$ cat config.mk
export PLATFORM = asap7
export DESIGN_NAME = btn_event_arbiter_flat
export DESIGN_NICKNAME = d
export VERILOG_FILES = /design/src/rtl/btn_evt_pkg.sv /design/src/rtl/btn_event_arbiter_if.sv /design/src/rtl/btn_evt_fifo.sv /design/src/rtl/btn_event_arbiter.sv /design/src/flat_wrapper.sv
export SDC_FILE = /design/constraint.sdc
export NUM_CORES = 1
export LEC_CHECK = 0
export ABC_CLOCK_PERIOD_IN_PS = 1120
export BUFFER_PORTS_ARGS = -buffer_cell BUFx2_ASAP7_75t_R
export CAP_MARGIN = 5
export CORE_MARGIN = 0.5
export CORE_UTILIZATION = 32
export CORNER = WC
export DETAILED_ROUTE_END_ITERATION = 10
export PLACE_DENSITY = 0.52
export SETUP_SLACK_MARGIN = 2.0
export SYNTH_ARGS = -nofsm -noshare
export SYNTH_HDL_FRONTEND = slang
export SYNTH_SLANG_ARGS = --single-unit
export TNS_END_PERCENT = 100
$ cat constraint.sdc
# times in ps, capacitances in fF
create_clock -name clk -period 1120 [get_ports clk]
set_input_delay 112 -clock clk [delete_from_list [all_inputs] [get_ports clk]]
set_output_delay 112 -clock clk [all_outputs]
set_load 0.5 [all_outputs]
$ cat src/rtl/btn_evt_pkg.sv
// rtl/btn_evt_pkg.sv - shared event kinds and record-width helpers for the button event arbiter
package btn_evt_pkg;

  // Width of the kind field inside a queued event record
  localparam int KIND_W = 2;

  typedef enum logic [KIND_W-1:0] {
    EVT_SHORT  = 2'd0,
    EVT_LONG   = 2'd1,
    EVT_REPEAT = 2'd2
  } evt_kind_t;

  // Bits needed to carry a button index (at least one, even for a single button)
  function automatic int btn_idx_w(input int n_btn);
    return (n_btn > 1) ? $clog2(n_btn) : 1;
  endfunction

  // Width of one queued event record: {btn, kind}
  function automatic int evt_rec_w(input int n_btn);
    return btn_idx_w(n_btn) + KIND_W;
  endfunction

endpackage

$ cat src/rtl/btn_event_arbiter_if.sv
// rtl/btn_event_arbiter_if.sv - show-ahead event handshake between the arbiter and its consumer
interface btn_event_arbiter_if #(
  parameter int N_BTN = 5
);
  import btn_evt_pkg::*;

  localparam int BTN_W = btn_idx_w(N_BTN);

  logic             evt_valid_o;
  logic             evt_ready_i;
  logic [BTN_W-1:0] evt_btn_o;
  evt_kind_t        evt_kind_o;

  modport master (
    output evt_valid_o,
    output evt_btn_o,
    output evt_kind_o,
    input  evt_ready_i
  );

  modport slave (
    input  evt_valid_o,
    input  evt_btn_o,
    input  evt_kind_o,
    output evt_ready_i
  );

endinterface

$ cat src/rtl/btn_evt_fifo.sv
// rtl/btn_evt_fifo.sv - synchronous show-ahead event queue with occupancy count
module btn_evt_fifo #(
  parameter int DEPTH = 8,
  parameter int WIDTH = 5
) (
  input  logic                     clk,
  input  logic                     arst_n,
  input  logic                     push,
  input  logic [WIDTH-1:0]         push_data,
  input  logic                     pop,
  output logic [WIDTH-1:0]         head_data,
  output logic                     head_valid,
  output logic                     full,
  output logic [$clog2(DEPTH):0]   level
);

  localparam int AW = $clog2(DEPTH);
  localparam logic [AW:0] DEPTH_C = (AW+1)'(DEPTH);

  logic [WIDTH-1:0] mem [DEPTH];
  logic [AW-1:0]    wr_ptr;
  logic [AW-1:0]    rd_ptr;
  logic             do_push;
  logic             do_pop;

  assign head_valid = (level != '0);
  assign full       = (level == DEPTH_C);
  assign do_push    = push & ~full;
  assign do_pop     = pop & head_valid;

  // Head record is zeroed while empty so downstream never sees stale data
  assign head_data  = head_valid ? mem[rd_ptr] : '0;

  // Storage write; contents are qualified by level so they need no reset
  always_ff @(posedge clk) begin
    if (do_push) begin
      mem[wr_ptr] <= push_data;
    end
  end

  // Pointers wrap naturally at the power-of-two depth; level tracks push minus pop
  always_ff @(posedge clk or negedge arst_n) begin
    if (!arst_n) begin
      wr_ptr <= '0;
      rd_ptr <= '0;
      level  <= '0;
    end else begin
      if (do_push) begin
        wr_ptr <= wr_ptr + AW'(1);
      end
      if (do_pop) begin
        rd_ptr <= rd_ptr + AW'(1);
      end
      case ({do_push, do_pop})
        2'b10:   level <= level + (AW+1)'(1);
        2'b01:   level <= level - (AW+1)'(1);
        default: level <= level;
      endcase
    end
  end

endmodule

$ cat src/rtl/btn_event_arbiter.sv
// rtl/btn_event_arbiter.sv - collects per-button tap/long/repeat events and serialises them round-robin
module btn_event_arbiter
  import btn_evt_pkg::*;
#(
  parameter int N_BTN         = 5,
  parameter int FIFO_DEPTH    = 8,
  parameter int REPEAT_PERIOD = 6250000
) (
  input  logic                          clk,
  input  logic                          arst_n,
  input  logic [N_BTN-1:0]              short_i,
  input  logic [N_BTN-1:0]              long_i,
  input  logic [N_BTN-1:0]              held_i,
  output logic                          ovf_o,
  input  logic                          ovf_clr_i,
  output logic [$clog2(FIFO_DEPTH):0]   level_o,
  btn_event_arbiter_if.master           evt
);

  localparam int BTN_W = btn_idx_w(N_BTN);
  localparam int REC_W = evt_rec_w(N_BTN);
  localparam int CNT_W = $clog2(REPEAT_PERIOD + 1);
  localparam logic [CNT_W-1:0] PERIOD_C = CNT_W'(REPEAT_PERIOD);
  localparam logic [BTN_W-1:0] LAST_BTN = BTN_W'(N_BTN - 1);

  logic [N_BTN-1:0] pend_short;
  logic [N_BTN-1:0] pend_long;
  logic [N_BTN-1:0] pend_rep;

  logic [N_BTN-1:0] rep_armed;
  logic [N_BTN-1:0] rep_fire;
  logic [CNT_W-1:0] rep_cnt [N_BTN];

  logic [BTN_W-1:0] rr_ptr;
  logic             gnt_valid;
  logic [BTN_W-1:0] gnt_btn;
  evt_kind_t        gnt_kind;
  logic [N_BTN-1:0] gnt_short_m;
  logic [N_BTN-1:0] gnt_long_m;
  logic [N_BTN-1:0] gnt_rep_m;
  logic [N_BTN-1:0] drop_m;

  logic             fifo_full;
  logic             head_valid;
  logic [REC_W-1:0] push_rec;
  logic [REC_W-1:0] head_rec;

  // A repeat fires when an armed, still-held button has counted a full period
  always_comb begin
    rep_fire = '0;
    for (int b = 0; b < N_BTN; b++) begin
      rep_fire[b] = rep_armed[b] & held_i[b] & (rep_cnt[b] == PERIOD_C);
    end
  end

  // Repeat timers: long press arms and counts from 1; release disarms at once
  always_ff @(posedge clk or negedge arst_n) begin
    if (!arst_n) begin
      rep_armed <= '0;
      for (int b = 0; b < N_BTN; b++) begin
        rep_cnt[b] <= '0;
      end
    end else begin
      for (int b = 0; b < N_BTN; b++) begin
        if (long_i[b]) begin
          rep_armed[b] <= 1'b1;
          rep_cnt[b]   <= CNT_W'(1);
        end else if (!held_i[b]) begin
          rep_armed[b] <= 1'b0;
          rep_cnt[b]   <= '0;
        end else if (rep_armed[b]) begin
          rep_cnt[b]   <= rep_fire[b] ? CNT_W'(1) : rep_cnt[b] + CNT_W'(1);
        end
      end
    end
  end

  // Round-robin search from rr_ptr; first button with anything pending wins,
  // LONG before SHORT before REPEAT within that button
  always_comb begin
    int               idx;
    logic [BTN_W-1:0] idx_b;
    gnt_valid = 1'b0;
    gnt_btn   = '0;
    gnt_kind  = EVT_SHORT;
    idx       = 0;
    idx_b     = '0;
    for (int k = 0; k < N_BTN; k++) begin
      idx = int'(rr_ptr) + k;
      if (idx >= N_BTN) begin
        idx = idx - N_BTN;
      end
      idx_b = BTN_W'(idx);
      if (!gnt_valid && !fifo_full &&
          (pend_long[idx_b] | pend_short[idx_b] | pend_rep[idx_b])) begin
        gnt_valid = 1'b1;
        gnt_btn   = idx_b;
        if (pend_long[idx_b]) begin
          gnt_kind = EVT_LONG;
        end else if (pend_short[idx_b]) begin
          gnt_kind = EVT_SHORT;
        end else begin
          gnt_kind = EVT_REPEAT;
        end
      end
    end
  end

  // One-hot masks of the pending bit being granted this cycle
  always_comb begin
    gnt_short_m = '0;
    gnt_long_m  = '0;
    gnt_rep_m   = '0;
    if (gnt_valid) begin
      case (gnt_kind)
        EVT_LONG:   gnt_long_m[gnt_btn]  = 1'b1;
        EVT_REPEAT: gnt_rep_m[gnt_btn]   = 1'b1;
        default:    gnt_short_m[gnt_btn] = 1'b1;
      endcase
    end
  end

  // A pulse is lost only when its bit is already set and not leaving this cycle
  assign drop_m = (short_i  & pend_short & ~gnt_short_m)
                | (long_i   & pend_long  & ~gnt_long_m)
                | (rep_fire & pend_rep   & ~gnt_rep_m);

  // Pending bits, round-robin pointer and sticky overflow flag
  always_ff @(posedge clk or negedge arst_n) begin
    if (!arst_n) begin
      pend_short <= '0;
      pend_long  <= '0;
      pend_rep   <= '0;
      rr_ptr     <= '0;
      ovf_o      <= 1'b0;
    end else begin
      pend_short <= (pend_short & ~gnt_short_m) | short_i;
      pend_long  <= (pend_long  & ~gnt_long_m)  | long_i;
      pend_rep   <= (pend_rep   & ~gnt_rep_m)   | rep_fire;
      if (gnt_valid) begin
        rr_ptr <= (gnt_btn == LAST_BTN) ? '0 : gnt_btn + BTN_W'(1);
      end
      if (|drop_m) begin
        ovf_o <= 1'b1;
      end else if (ovf_clr_i) begin
        ovf_o <= 1'b0;
      end
    end
  end

  assign push_rec = {gnt_btn, gnt_kind};

  btn_evt_fifo #(
    .DEPTH (FIFO_DEPTH),
    .WIDTH (REC_W)
  ) u_fifo (
    .clk        (clk),
    .arst_n     (arst_n),
    .push       (gnt_valid),
    .push_data  (push_rec),
    .pop        (evt.evt_ready_i),
    .head_data  (head_rec),
    .head_valid (head_valid),
    .full       (fifo_full),
    .level      (level_o)
  );

  assign evt.evt_valid_o = head_valid;
  assign evt.evt_btn_o   = head_rec[REC_W-1:KIND_W];
  assign evt.evt_kind_o  = evt_kind_t'(head_rec[KIND_W-1:0]);

endmodule
$ cat src/flat_wrapper.sv
// flat-port wrapper written by rule: the top's interface ports become plain ports
module btn_event_arbiter_flat import btn_evt_pkg::*;
#(
  parameter int N_BTN         = 5,
  parameter int FIFO_DEPTH    = 8,
  parameter int REPEAT_PERIOD = 6250000
)
  (clk, arst_n, short_i, long_i, held_i, ovf_o, ovf_clr_i, level_o, evt_evt_valid_o, evt_evt_btn_o, evt_evt_kind_o, evt_evt_ready_i);
  btn_event_arbiter_if #(.N_BTN(N_BTN)) evt_i ();
  input  logic clk;
  input  logic arst_n;
  input  logic [N_BTN-1:0] short_i;
  input  logic [N_BTN-1:0] long_i;
  input  logic [N_BTN-1:0] held_i;
  output logic ovf_o;
  input  logic ovf_clr_i;
  output logic [$clog2(FIFO_DEPTH):0] level_o;
  output wire logic [$bits(evt_i.evt_valid_o)-1:0] evt_evt_valid_o;
  output wire logic [$bits(evt_i.evt_btn_o)-1:0] evt_evt_btn_o;
  output wire logic [$bits(evt_i.evt_kind_o)-1:0] evt_evt_kind_o;
  input wire logic [$bits(evt_i.evt_ready_i)-1:0] evt_evt_ready_i;
  assign evt_evt_valid_o = evt_i.evt_valid_o;
  assign evt_evt_btn_o = evt_i.evt_btn_o;
  assign evt_evt_kind_o = evt_i.evt_kind_o;
  assign evt_i.evt_ready_i = evt_evt_ready_i;
  btn_event_arbiter #(.N_BTN(N_BTN), .FIFO_DEPTH(FIFO_DEPTH), .REPEAT_PERIOD(REPEAT_PERIOD)) u_core (.clk(clk), .arst_n(arst_n), .short_i(short_i), .long_i(long_i), .held_i(held_i), .ovf_o(ovf_o), .ovf_clr_i(ovf_clr_i), .level_o(level_o), .evt(evt_i));
endmodule
# After elaboration in Yosys (flattened, before gate mapping)
# Memory sizes are Yosys's and may differ from the RTL's.
# Cells that the tools add are included.
# W data, S select, Z words.
dict set report word_totals {
  output_inout_bits 11
  register_bits 149
  n_memories 1
  rom_bits 0
  latchBits 0
  ram_bits 40
  wordCells 236
  input_bits 19
}
dict set report classes {
  add_sub_neg 19
  eq_ne 21
  n_mul 0
  n_reduce_logical 20
  bitwise_logic 40
  magnitude_cmp 12
  n_div 0
  shift 0
  n_mux 105
}
# name depth width rd rd_clocked_by_memory_dff write_ports line
set memory_table {}
lappend memory_table {u_core.u_fifo.mem 8 5 1 0 1 btn_evt_fifo.sv:20} ;# logic [WIDTH-1:0] mem [DEPTH];
# operator n
set op_table {}
lappend op_table {{$mux W23} 20}
lappend op_table {{$add A23 B1 Y23 const B} 5}
lappend op_table {{$eq A23 B23 Y1 const B} 5}
lappend op_table {{$and A5 B5 Y5} 9}
lappend op_table {{$bmux W1 S3} 15}
lappend op_table {{$mux W1} 35}
lappend op_table {{$mux W5} 7}
lappend op_table {{$mux W3} 11}
lappend op_table {{$mux W2} 15}
lappend op_table {{$or A5 B5 Y5} 5}
lappend op_table {{$lt A3 B4 Y1 const B} 6}
lappend op_table {{$ge A4 B3 Y1 const B} 4}
lappend op_table {{$ne A3 B2 Y1 const B} 5}
lappend op_table {{$not A5 Y5} 3}
lappend op_table {{$sub A3 B3 Y3 const B} 5}
lappend op_table {{$and A1 B1 Y1} 12}
lappend op_table {{$logic_and A1 B1 Y1} 10}
lappend op_table {{$ne A2 B2 Y1 const B} 5}
lappend op_table {{$or A1 B1 Y1} 10}
lappend op_table {{$add A3 B1 Y3 const B} 3}
lappend op_table {{$add A3 B2 Y4 const B} 2}
lappend op_table {{$pmux W4 S2} 1}
lappend op_table {{$logic_not A1 Y1} 5}
lappend op_table {{$reduce_or A5 Y1} 1}
lappend op_table {{15 further kinds} 18}

# Depth between registers and ports, before layout
# Gate-level depths: netlist (run 1).
dict set report logic_depth {
  word_depth 36
  depth_mapped 15
}

# Hierarchy
# From an unflattened synthesis (run 1), not the netlist that was laid out.
dict set report hier_totals {
  hier_cells 1211
  area_unflattened_um2 165.862
}
# module seq_area_each_um2 cells_each area_per_inst_um2 instances
set modules_own_cells {}
lappend modules_own_cells {btn_event_arbiter 52.692 900 127.473 1}
lappend modules_own_cells {btn_evt_fifo 15.455 311 38.389 1}

# Worst setup path after synthesis (run 1)
# No wires, ideal clock.
dict set report synth_path {
  path_kind {reg-to-reg}
  from {register u_core.rep_cnt[46] in the netlist's numbering}
  to {register u_core.rep_cnt[66] in the netlist's numbering}
  setup_ps 35.5
  required_time_ps 1084.5
  synth_period_minus_slack_ps 802.1
  t_arrival_ps 766.6
  path_buffers 0
  path_stages_with_launch 13
  path_slack_ps 317.9
  cell_sequence {DFFASRHQNx1 OR2x2 AO31x2 OR5x1 OR4x1 OR3x1 OR2x2 OR3x1 OR3x1 OR4x1 OR2x2 NAND2x1 AND3x1}
}
dict set report synth_via {
  elab_chain_len 6
  word_cells_on_any_way 7
}
# element line
set synth_rtl {}
lappend synth_rtl {{start, declared} btn_event_arbiter.sv:32} ;# logic [CNT_W-1:0] rep_cnt [N_BTN];
lappend synth_rtl {{start signal, assigned by index} btn_event_arbiter.sv:72} ;# rep_cnt[b] <= rep_fire[b] ? CNT_W'(1) : rep_cnt[b] + CNT_W'(1);
lappend synth_rtl {{branches (longest 2 deep; another with $add A23 B1 Y23)} n/a}
lappend synth_rtl {{$mux W23 *} btn_event_arbiter.sv:72}
lappend synth_rtl {{$mux W23 *} btn_event_arbiter.sv:71} ;# end else if (rep_armed[b]) begin
lappend synth_rtl {{$mux W23 *} btn_event_arbiter.sv:68} ;# end else if (!held_i[b]) begin
lappend synth_rtl {{$mux W23 *} btn_event_arbiter.sv:65} ;# if (long_i[b]) begin
# Mark *: on every way between the ends. The select of a mux whose other input is x is not followed.
# A chain may end at the register's enable or synchronous reset.

# Worst setup path in the final report (run 1)
dict set report layout_path {
  from {register u_core.rr_ptr[1]}
  to {register u_core.ovf_o}
}
dict set report layout_via {
  elab_chain_len 36
  word_cells_on_any_way 122
}
# element line
set layout_rtl {}
lappend layout_rtl {{start, declared} btn_event_arbiter.sv:34} ;# logic [BTN_W-1:0] rr_ptr;
lappend layout_rtl {{start signal, assigned} btn_event_arbiter.sv:141} ;# rr_ptr <= (gnt_btn == LAST_BTN) ? '0 : gnt_btn + BTN_W'(1);
lappend layout_rtl {{branches (longest 33 deep; another with $add A3 B1 Y4)} n/a}
lappend layout_rtl {{$or A5 B5 Y5 *} btn_event_arbiter.sv:126} ;# | (rep_fire & pend_rep & ~gnt_rep_m);
lappend layout_rtl {{$reduce_or A5 Y1 *} btn_event_arbiter.sv:143} ;# if (|drop_m) begin
lappend layout_rtl {{$mux W1 / $reduce_bool A2 Y1 (equally long branches)} n/a}
lappend layout_rtl {{end signal, assigned} btn_event_arbiter.sv:135} ;# ovf_o <= 1'b0;
lappend layout_rtl {{end signal, assigned} btn_event_arbiter.sv:144} ;# ovf_o <= 1'b1;
lappend layout_rtl {{end signal, assigned} btn_event_arbiter.sv:146} ;# ovf_o <= 1'b0;
lappend layout_rtl {{end, declared} btn_event_arbiter.sv:14} ;# output logic ovf_o,
# Marks and branches as above.

==> results_dict.tcl, run 1 <==
set metrics [dict create \
    status "finished clean" \
    dp_slack_ps 158 \
    slew_viol_final 0 \
    crit_slowest_cell "DFFASRHQNx1" \
    synth_compound_area_frac 0.161 \
    synth_ff_type "DFFASRHQNx1" \
    hold_viol_final 0 \
    power_uw 727 \
    dpl-instance-area_um2 171 \
    reg2reg_from "u_core.rr_ptr[1]" \
    power_density_nw_per_um2 4050 \
    worstSkewPairLatency_ps 122 \
    syn_inst 1162 \
    drive_gt1_frac 0.249 \
    peakVddDrop_mv 1.19 \
    coreArea_um2 495 \
    yosysSeqAreaShare 0.423 \
    cap_violations 0 \
    cp_max_fo 16 \
    max_slew_margin 0.245 \
    hp-class "input port to asynchronous set/reset pin" \
    fin_nets 1333 \
    remaining_drc_errors 0 \
    route.m4.wl_um 194 \
    chipHeight_um 23.4 \
    ant_nets 0 \
    synth-simple-area-share 0.327 \
    final_design_area_no_fill_um2 180 \
    syn_to_final_growth_pct 11.5 \
    synthAdderAreaFrac 0.00244 \
    synth.distinct_cells 45 \
    firstDrtPassIters 4 \
    post-dp-hpwl_um 2380 \
    hold_buffers 0 \
    initial_utilization 0.326 \
    viasPerCell 7.56 \
    synth_comb_area_leader "simple AND/OR/NAND/NOR gates" \
    ys.warnings.count 1 \
    avgSynthCellArea_um2 0.139 \
    worst_slack_ps 140 \
    crit_path_start_kind "flip-flop" \
    synth_xor_area_frac 0.0369 \
    vias 11300 \
    wl_per_cell_um 2.27 \
    finalSetupViolations 0 \
    ys_ff_latch 189 \
    drt-initial-drc-count 208 \
    cts-root-buf "BUFx8" \
    worstSetupPathType "flip-flop to flip-flop" \
    leakage_nw 1780 \
    reg2reg_slack_ps 140 \
    pin_count 30 \
    cts-buffers-inserted 17 \
    path_clk_slew_ps 25 \
    die_area_um2 550 \
    r2r_end "u_core.ovf_o" \
    cp.required_ps 1224 \
    cts_sinks 189 \
    syn-cell-area_um2 161 \
    cts.repair_timing.setup_buffer_count 0 \
    path_cells "BUFx2 -> AND3x1 -> NOR2x1 -> OA221x2 -> OR3x2 -> OR3x2 -> OA211x2 -> OA22x2 -> OR4x1 -> AO32x1 -> AO221x1 -> OR4x1" \
    rsz0062_at_grt "no" \
    grt_start_max_net_pins 78 \
    rows 82 \
    fin_worst_skew_ps 12.5 \
    worst_pin_slew_ps 242 \
    grt_use_total 0.0758 \
    grt_pass1_wl_um 5310 \
    rr_worst_depth 12 \
    antenna_cells 0 \
    grt-ovfl-total 0 \
    grt_pass1_vias 10100 \
    tritoncts "built" \
    crit_arrival_ps 1084 \
    critical-path-max-stage-delay_ps 169 \
    setup_tns_ps 0 \
    io_buffers 29 \
    synth-async-reset-ratio 0.788 \
    cp-end-kind "flip-flop" \
    cts.path.max_buffers 2 \
    postCtsResizedCells 0 \
    fin_crit_sh 0.875 \
    dieWidth_um 23.4 \
    post-route-min-period_ps 980 \
    htree_levels 4 \
    num-fill-cells 2371 \
    place.gp.congestion 0.574 \
    wl_um 3390 \
    route.m3.wl_um 1670 \
    fmax_ghz 1.02 \
    wl_m2_um 1470 \
]
## state kept, by name, indices dropped and copies added, names as in the netlist
register / cells
u_core.ovf_o: 1
u_core.u_fifo.rd_ptr: 3
u_core.pend_short: 5
u_core.pend_long: 5
u_core.u_fifo.mem: 40
u_core.rr_ptr: 3
u_core.u_fifo.level: 4
u_core.rep_armed: 5
u_core.rep_cnt: 115
u_core.pend_rep: 5
u_core.u_fifo.wr_ptr: 3
## power breakdown
group / internal [mW] / total (mW) / switching, mW / leakage (nW)
sequential: 0.168 / 0.205 / 0.0368 / 430
combinational: 0.166 / 0.345 / 0.178 / 1190
clock: 0.108 / 0.177 / 0.0688 / 167
## worst max-delay path, delay by kind of cell, from the launching register on
family | cells | cell delay [ps]
compound gates | 5 | 311
flops | 1 | 169
buf+inv | 1 | 102
simple gates | 6 | 373
## area by class of cell
type	count	area, um2	share of cell area
Clock buffer	21	6.79	0.0378
Inverter	81	3.60	0.0200
Tie cell	149	6.52	0.0363
Multi-Input combinational cell	834	85.0	0.473
Sequential cell	189	68.1	0.379
Timing Repair Buffer	42	3.16	0.0176
Tap cell	164	4.78	0.0266
Clock inverter	11	1.72	0.00957
## cells in the final DEF, fill, tap and decap left out, drive strengths merged, types with 10 or more instances in the layout
cell type / netlist / routed
AOI21: 16 / 16
AND2: 56 / 56
NAND2: 150 / 150
AO21: 29 / 29
XNOR2: 16 / 16
OA211: 35 / 35
OR2: 60 / 60
OR4: 38 / 38
XOR2: 21 / 21
OA21: 45 / 45
DFFASRHQN: 149 / 149
OAI21: 31 / 31
AND4: 16 / 16
TIEHI: 1 / 149
BUF: 57 / 63
AND3: 130 / 130
DFFHQN: 40 / 40
OR5: 12 / 12
NOR2: 14 / 14
INV: 81 / 89
OR3: 89 / 89
AND5: 10 / 10
AO221: 13 / 13
## cell usage after synthesis, drive strengths merged (5+ instances only)
master / count / share of area
AO32: 6 / 0.0043
OR3: 89 / 0.048
AND3: 130 / 0.071
AO31: 6 / 0.0087
OAI21: 31 / 0.022
OR4: 38 / 0.024
NAND2: 150 / 0.081
OA22: 5 / 0.0045
OAI22: 6 / 0.0054
OA21: 45 / 0.028
OA211: 35 / 0.025
AND4: 16 / 0.010
AOI21: 16 / 0.012
OR5: 12 / 0.0087
OR2: 60 / 0.033
BUF: 57 / 0.027
DFFHQN: 40 / 0.072
AO21: 29 / 0.016
XOR2: 21 / 0.021
AND2: 56 / 0.030
AOI211: 5 / 0.0054
DFFASRHQN: 149 / 0.35
AO221: 13 / 0.012
INV: 81 / 0.022
XNOR2: 16 / 0.016
AND5: 10 / 0.0072
NOR2: 14 / 0.0076
## worst max-delay path by stage
| stage | startpoint | endpoint | slack [ps] |
|---|---|---|---|
| after global routing | u_core.rr_ptr[1] | u_core.ovf_o | 125 |
| after CTS | u_core.rr_ptr[1] | u_core.ovf_o | 157 |
| after global placement | u_core.rr_ptr[1] | u_core.ovf_o | 171 |
| after floorplan | u_core.rep_cnt[46] | u_core.rep_cnt[66] | 318 |
| final | u_core.rr_ptr[1] | u_core.ovf_o | 140 |
| after detailed placement | u_core.rr_ptr[1] | u_core.ovf_o | 158 |
## through the flow
step / cells / hold WS, ps / util
after CTS: 1491 / 14.9 / 0.363
final: 1491 / 12.9 / 0.363
after global routing: 1491 / 10.6 / 0.363
after global placement: 1459 / 82.7 / 0.346
after detailed placement: 1459 / 82.2 / 0.346
after floorplan: 1310 / 75.9 / -
## layer usage
| metal | share of wire | vias to the layer above | track usage |
|---|---|---|---|
| M4 | 0.057 | 55 | 0.0198 |
| M3 | 0.49 | 451 | 0.148 |
| M7 | 0 | - | 0 |
| M5 | 0.016 | 0 | 0.0175 |
| M6 | 0 | 0 | 0 |
| M2 | 0.43 | 6518 | 0.185 |
| M1 | - | 4246 | - |
## kinds of logic after synthesis
logic type,count (synthesis)
adder cells (fa/ha/maj),3
AO/OA/AOI/OAI,213
other,1
buffers and inverters,138
AND/OR/NAND/NOR,581
XOR/XNOR,37
flip-flops,189
(Power assumes the default switching activity.)
==> run 2, diff against run 1 <==
--- a/config.mk
+++ b/config.mk
@@ -8,11 +8,13 @@
 export ABC_CLOCK_PERIOD_IN_PS = 1120
 export BUFFER_PORTS_ARGS = -buffer_cell BUFx2_ASAP7_75t_R
 export CAP_MARGIN = 5
+export CELL_PAD_IN_SITES_DETAIL_PLACEMENT = 1
+export CELL_PAD_IN_SITES_GLOBAL_PLACEMENT = 2
 export CORE_MARGIN = 0.5
 export CORE_UTILIZATION = 32
 export CORNER = WC
 export DETAILED_ROUTE_END_ITERATION = 10
-export PLACE_DENSITY = 0.52
+export PLACE_DENSITY = 0.67
 export SETUP_SLACK_MARGIN = 2.0
 export SYNTH_ARGS = -nofsm -noshare
 export SYNTH_HDL_FRONTEND = slang
==> run 2 against run 1 <==
Via count decreased by 0.24%. Sequential power shrank 2%. Clock skew up 0.31 ps. Combinational power about the same. Largest cell class unchanged. Largest power group unchanged.
==> results_dict.tcl, run 2 (same netlist as run 1, synthesis figures left out) <==
set metrics [dict create \
    grt_use_total 0.0805 \
    syn_to_final_growth_pct 10.3 \
    grt_start_max_net_pins 67 \
    grt_pass1_wl_um 5590 \
    num-fill-cells 2826 \
    postCtsResizedCells 0 \
    wl_m2_um 1600 \
    rr_worst_depth 13 \
    cap_violations 0 \
    tritoncts "built" \
    worstSetupPathType "flip-flop to flip-flop" \
    ant_nets 0 \
    dpl.cell_count 1455 \
    fin_worst_skew_ps 12.8 \
    io_buffers 29 \
    finalSetupViolations 0 \
    rows 82 \
    cp-end-kind "flip-flop" \
    route.m3.wl_um 1740 \
    die_area_um2 550 \
    firstDrtPassIters 3 \
    hold_buffers 0 \
    cp.required_ps 1223 \
    place.gp.congestion 0.558 \
    post-route-min-period_ps 993 \
    hold_viol_final 0 \
    power_density_nw_per_um2 3980 \
    final_cell_mix "150 x NAND2x1, 149 x DFFASRHQNx1, 149 x TIEHIx1, 130 x AND3x1, 87 x OR3x1" \
    grt-ovfl-total 0 \
    initial_utilization 0.326 \
    whs_ps 10.8 \
    multi_input_area_um2 85.0 \
    fin_nets 1329 \
    cp_max_fo 30 \
    coreArea_um2 495 \
    worstSkewPairLatency_ps 122 \
    fmax_ghz 1.01 \
    grt_pass1_vias 10400 \
    largest_reg_flops 115 \
    wl_per_cell_um 2.42 \
    crit_arrival_ps 1097 \
    dieWidth_um 23.4 \
    final_common_cell "NAND2x1" \
    worst_pin_slew_ps 250 \
    crit_path_start_kind "flip-flop" \
    top_layer_used "M5" \
    hp-class "input port to asynchronous set/reset pin" \
    seq_area_um2 68.1 \
    route.m4.wl_um 194 \
    setup_tns_ps 0 \
    cts-buffers-inserted 17 \
    status "finished clean" \
    vias 11200 \
    drive_gt1_frac 0.246 \
    fin_crit_sh 0.887 \
    chipHeight_um 23.4 \
    top_register "u_core.rep_cnt" \
    fin_cells 1486 \
    peakVddDrop_mv 1.10 \
    cts.repair_timing.setup_buffer_count 0 \
    remaining_drc_errors 0 \
    pin_count 30 \
    slew_viol_final 0 \
    reg_top3 "u_core.rep_cnt x115, u_core.u_fifo.mem x40" \
    cts_sinks 189 \
    leakage_nw 1760 \
    cts.path.max_buffers 2 \
    post-dp-hpwl_um 2510 \
    drt-initial-drc-count 269 \
    htree_levels 4 \
    rsz0062_at_grt "no" \
    wl_um 3590 \
    cts-root-buf "BUFx8" \
    viasPerCell 7.57 \
    antenna_cells 0 \
    path_clk_slew_ps 21 \
    max_slew_margin 0.220 \
]
run 2: cell types whose count changed in the layout (fill, tap and decap cells not counted), sizes merged:
cell and change:
CKINVDC -3, BUF -2
run 2: final cells by class:
| cell class | count | share of cell area |
|---|---|---|
| Tie cell | 149 | 0.0366 |
| Sequential cell | 189 | 0.383 |
| Tap cell | 164 | 0.0269 |
| Timing Repair Buffer | 38 | 0.0164 |
| Multi-Input combinational cell | 834 | 0.478 |
| Inverter | 81 | 0.0202 |
| Clock buffer | 23 | 0.0348 |
| Clock inverter | 8 | 0.00393 |
run 2: per-stage QoR:
step / total power, mW / instance area, um2 / util / setup slack, ps
finish: 0.708 / 178 / 0.359 / 127
global route: 0.739 / 178 / 0.359 / 104
CTS: 0.714 / 178 / 0.359 / 135
detailed placement: 0.552 / 171 / 0.345 / 147
global placement: 0.553 / 171 / 0.345 / 151
floorplan: 0.504 / 168 / - / 318
run 2: worst max-delay path: stages, from the launching register on:
cell	delay, ps
DFFASRHQNx1	115
BUFx2	113
NOR2x1	93
AND3x1	45
AO221x1	54
OAI22x1	35
NOR3x1	56
AO31x2	55
OA211x2	70
OR3x1	101
OR4x1	78
AO32x1	50
AO221x1	46
OR4x1	54
run 2: path summary, 6_finish.rpt:
kind                       slack, ps                       to                     from
max                              127             u_core.ovf_o         u_core.rr_ptr[1]
min                               11       u_core.rep_cnt[62]                   arst_n
max reg2reg                      127             u_core.ovf_o         u_core.rr_ptr[1]
min reg2reg                       79  u_core.u_fifo.mem[5][4]  u_core.u_fifo.mem[5][4]
max in group asynchronous        884      u_core.pend_long[0]                   arst_n
min in group clk                  21     u_core.pend_short[4]               short_i[4]
run 2: power by group:
group / total (mW) / switching (mW) / leakage, nW / internal, mW
combinational: 0.348 / 0.182 / 1180 / 0.165
clock: 0.159 / 0.0647 / 144 / 0.0942
sequential: 0.201 / 0.0333 / 430 / 0.168
run 2: layer usage:
metal | global-route usage | up-vias
M1 | - | 4236
M4 | 0.0229 | 52
M5 | 0.0169 | 0
M7 | 0 | -
M3 | 0.154 | 347
M6 | 0 | 0
M2 | 0.201 | 6608
==> run 3, diff against run 2 <==
--- a/config.mk
+++ b/config.mk
@@ -11,10 +11,10 @@
 export CELL_PAD_IN_SITES_DETAIL_PLACEMENT = 1
 export CELL_PAD_IN_SITES_GLOBAL_PLACEMENT = 2
 export CORE_MARGIN = 0.5
-export CORE_UTILIZATION = 32
+export CORE_UTILIZATION = 40
 export CORNER = WC
 export DETAILED_ROUTE_END_ITERATION = 10
-export PLACE_DENSITY = 0.67
+export PLACE_DENSITY = 0.8
 export SETUP_SLACK_MARGIN = 2.0
 export SYNTH_ARGS = -nofsm -noshare
 export SYNTH_HDL_FRONTEND = slang
==> run 3 against run 2 <==
Sequential power hardly changed. Die area is 19% lower. Clock skew is 3.1 ps lower. Wire length is 4.6% lower. First-iteration DRC count is 24% higher. Combinational power hardly changed. Count of clock-buffer cells in the layout is 5 lower. Final cell count is 0.27% lower. Sequential cell count stayed put. Critical path depth is 1 lower. Via count is 0.31% higher. Critical endpoint unchanged.
==> results_dict.tcl, run 3 (same netlist as run 1, synthesis figures left out) <==
set metrics [dict create \
    status "finished clean" \
    route.m4.wl_um 215 \
    largest_reg_flops 115 \
    drt-initial-drc-count 334 \
    critical-path-max-stage-delay_ps 101 \
    cts.path.max_buffers 2 \
    worst_path_dominant_cell_family "simple AND/OR/NAND/NOR gates" \
    cp.required_ps 1244 \
    min_from "long_i[4]" \
    cap_violations 0 \
    coreArea_um2 400 \
    grt_start_max_net_pins 72 \
    worstSkewPairLatency_ps 135 \
    cp-end-kind "flip-flop" \
    cp.buffers_inverters 1 \
    initial_utilization 0.403 \
    route.m3.wl_um 1690 \
    chipHeight_um 21.1 \
    fin_nets 1340 \
    final_common_cell "NAND2x1" \
    crit_start "u_core.rr_ptr[0]" \
    cts-buffers-inserted 17 \
    final_core_util 0.444 \
    hold_viol_final 0 \
    path_cells "BUFx3 -> AND2x2 -> AO32x1 -> OR4x1 -> OR3x2 -> OR3x2 -> OA211x2 -> OA22x2 -> OR4x1 -> AO32x1 -> AO221x1 -> OR4x1" \
    wl_per_cell_um 2.31 \
    crit_arrival_ps 1073 \
    drive_gt1_frac 0.253 \
    pin_count 30 \
    grt_pass1_vias 10400 \
    ant_nets 0 \
    path_clk_slew_ps 29 \
    reg_top3 "u_core.rep_cnt x115, u_core.u_fifo.mem x40" \
    reg2reg_from "u_core.rr_ptr[0]" \
    cp_max_fo 38 \
    syn_to_final_growth_pct 10.2 \
    wl_m2_um 1450 \
    crit_path_start_kind "flip-flop" \
    viasPerCell 7.61 \
    htree_levels 4 \
    slew_viol_final 0 \
    firstDrtPassIters 4 \
    place.gp.congestion 0.573 \
    fin_worst_skew_ps 9.65 \
    max_slew_margin 0.249 \
    antenna_cells 0 \
    finalSetupViolations 0 \
    post-route-min-period_ps 949 \
    power_density_nw_per_um2 3810 \
    final_cell_mix "150 x NAND2x1, 149 x DFFASRHQNx1, 149 x TIEHIx1, 130 x AND3x1, 87 x OR3x1" \
    worstSetupPathType "flip-flop to flip-flop" \
    wl_um 3420 \
    grt_use_total 0.0967 \
    io_buffers 29 \
    vias 11300 \
    rows 74 \
    cts_sinks 189 \
    grt-ovfl-total 0 \
    cts.repair_timing.setup_buffer_count 0 \
    setup_tns_ps 0 \
    top_register "u_core.rep_cnt" \
    peakVddDrop_mv 1.31 \
    leakage_nw 1730 \
    remaining_drc_errors 0 \
    dpl.cell_count 1441 \
    rsz0062_at_grt "no" \
    worst_pin_slew_ps 240 \
    cts-root-buf "BUFx4" \
    tritoncts "built" \
    fin_cells 1482 \
    grt_pass1_wl_um 5400 \
    post-dp-hpwl_um 2450 \
    hp-class "input port to flip-flop" \
    crit_slowest_cell "DFFASRHQNx1" \
    fin_crit_sh 0.847 \
    dieWidth_um 21.1 \
    die_area_um2 444 \
    fmax_ghz 1.05 \
    crit_path_frequent_cell "OR4x1" \
]
[run 3: cell count changes in the layout (fill, tap and decap cells not counted), sizes merged]
cell     previous run  this run
BUF                61        67
CKINVDC             0         6
[run 3: power by group]
part,internal [mW],switching [mW]
Sequential,0.167,0.0359
Combinational,0.166,0.179
Clock,0.0603,0.0673
Total,0.393,0.282
[run 3: final timing paths]
kind	depth (start not counted)	end	slack, ps
setup / recovery	12	u_core.ovf_o	171
hold / removal	2	u_core.rep_cnt[0]	13
setup reg to reg	12	u_core.ovf_o	171
hold reg to reg	1	u_core.u_fifo.mem[5][4]	80
max in group asynchronous	3	u_core.pend_rep[4]	884
min in group asynchronous	2	u_core.u_fifo.level[1]	15
[run 3: repair_timing]
action                                 4_1_cts  5_1_grt
endpoints found under the hold margin       24        7
resized for setup                            0        0
hold buffers                                 2        7
setup endpoints to repair                    0        0
[run 3: cell type report]
class	count	area, um2
clock buffers	18	3.57
clock inverters	14	2.86
fillers	2529	223
inverters	81	3.60
multi-input cells	834	85.0
flip-flops and latches	189	68.1
well taps	148	4.32
tie cells	149	6.52
repair buffers	49	3.70
[run 3: layer usage]
layer / up-vias / track usage / share of wire
M7: - / 0 / 0
M6: 0 / 0 / 0
M3: 456 / 0.190 / 0.49
M2: 6513 / 0.236 / 0.42
M5: 0 / 0.0264 / 0.018
M1: 4260 / - / -
M4: 49 / 0.0219 / 0.063
[run 3: stage by stage]
step | total power [mW] | worst slack [ps] | instance area, um2 | hold WS (ps)
2_1_floorplan | 0.504 | 318 | 168 | 75.9
3_3_place_gp | 0.550 | 194 | 171 | 78.6
3_5_place_dp | 0.551 | 189 | 171 | 81.1
4_1_cts | 0.680 | 181 | 177 | 1.73
5_1_grt | 0.704 | 149 | 178 | 1.05
6_report | 0.677 | 171 | 178 | 13.3
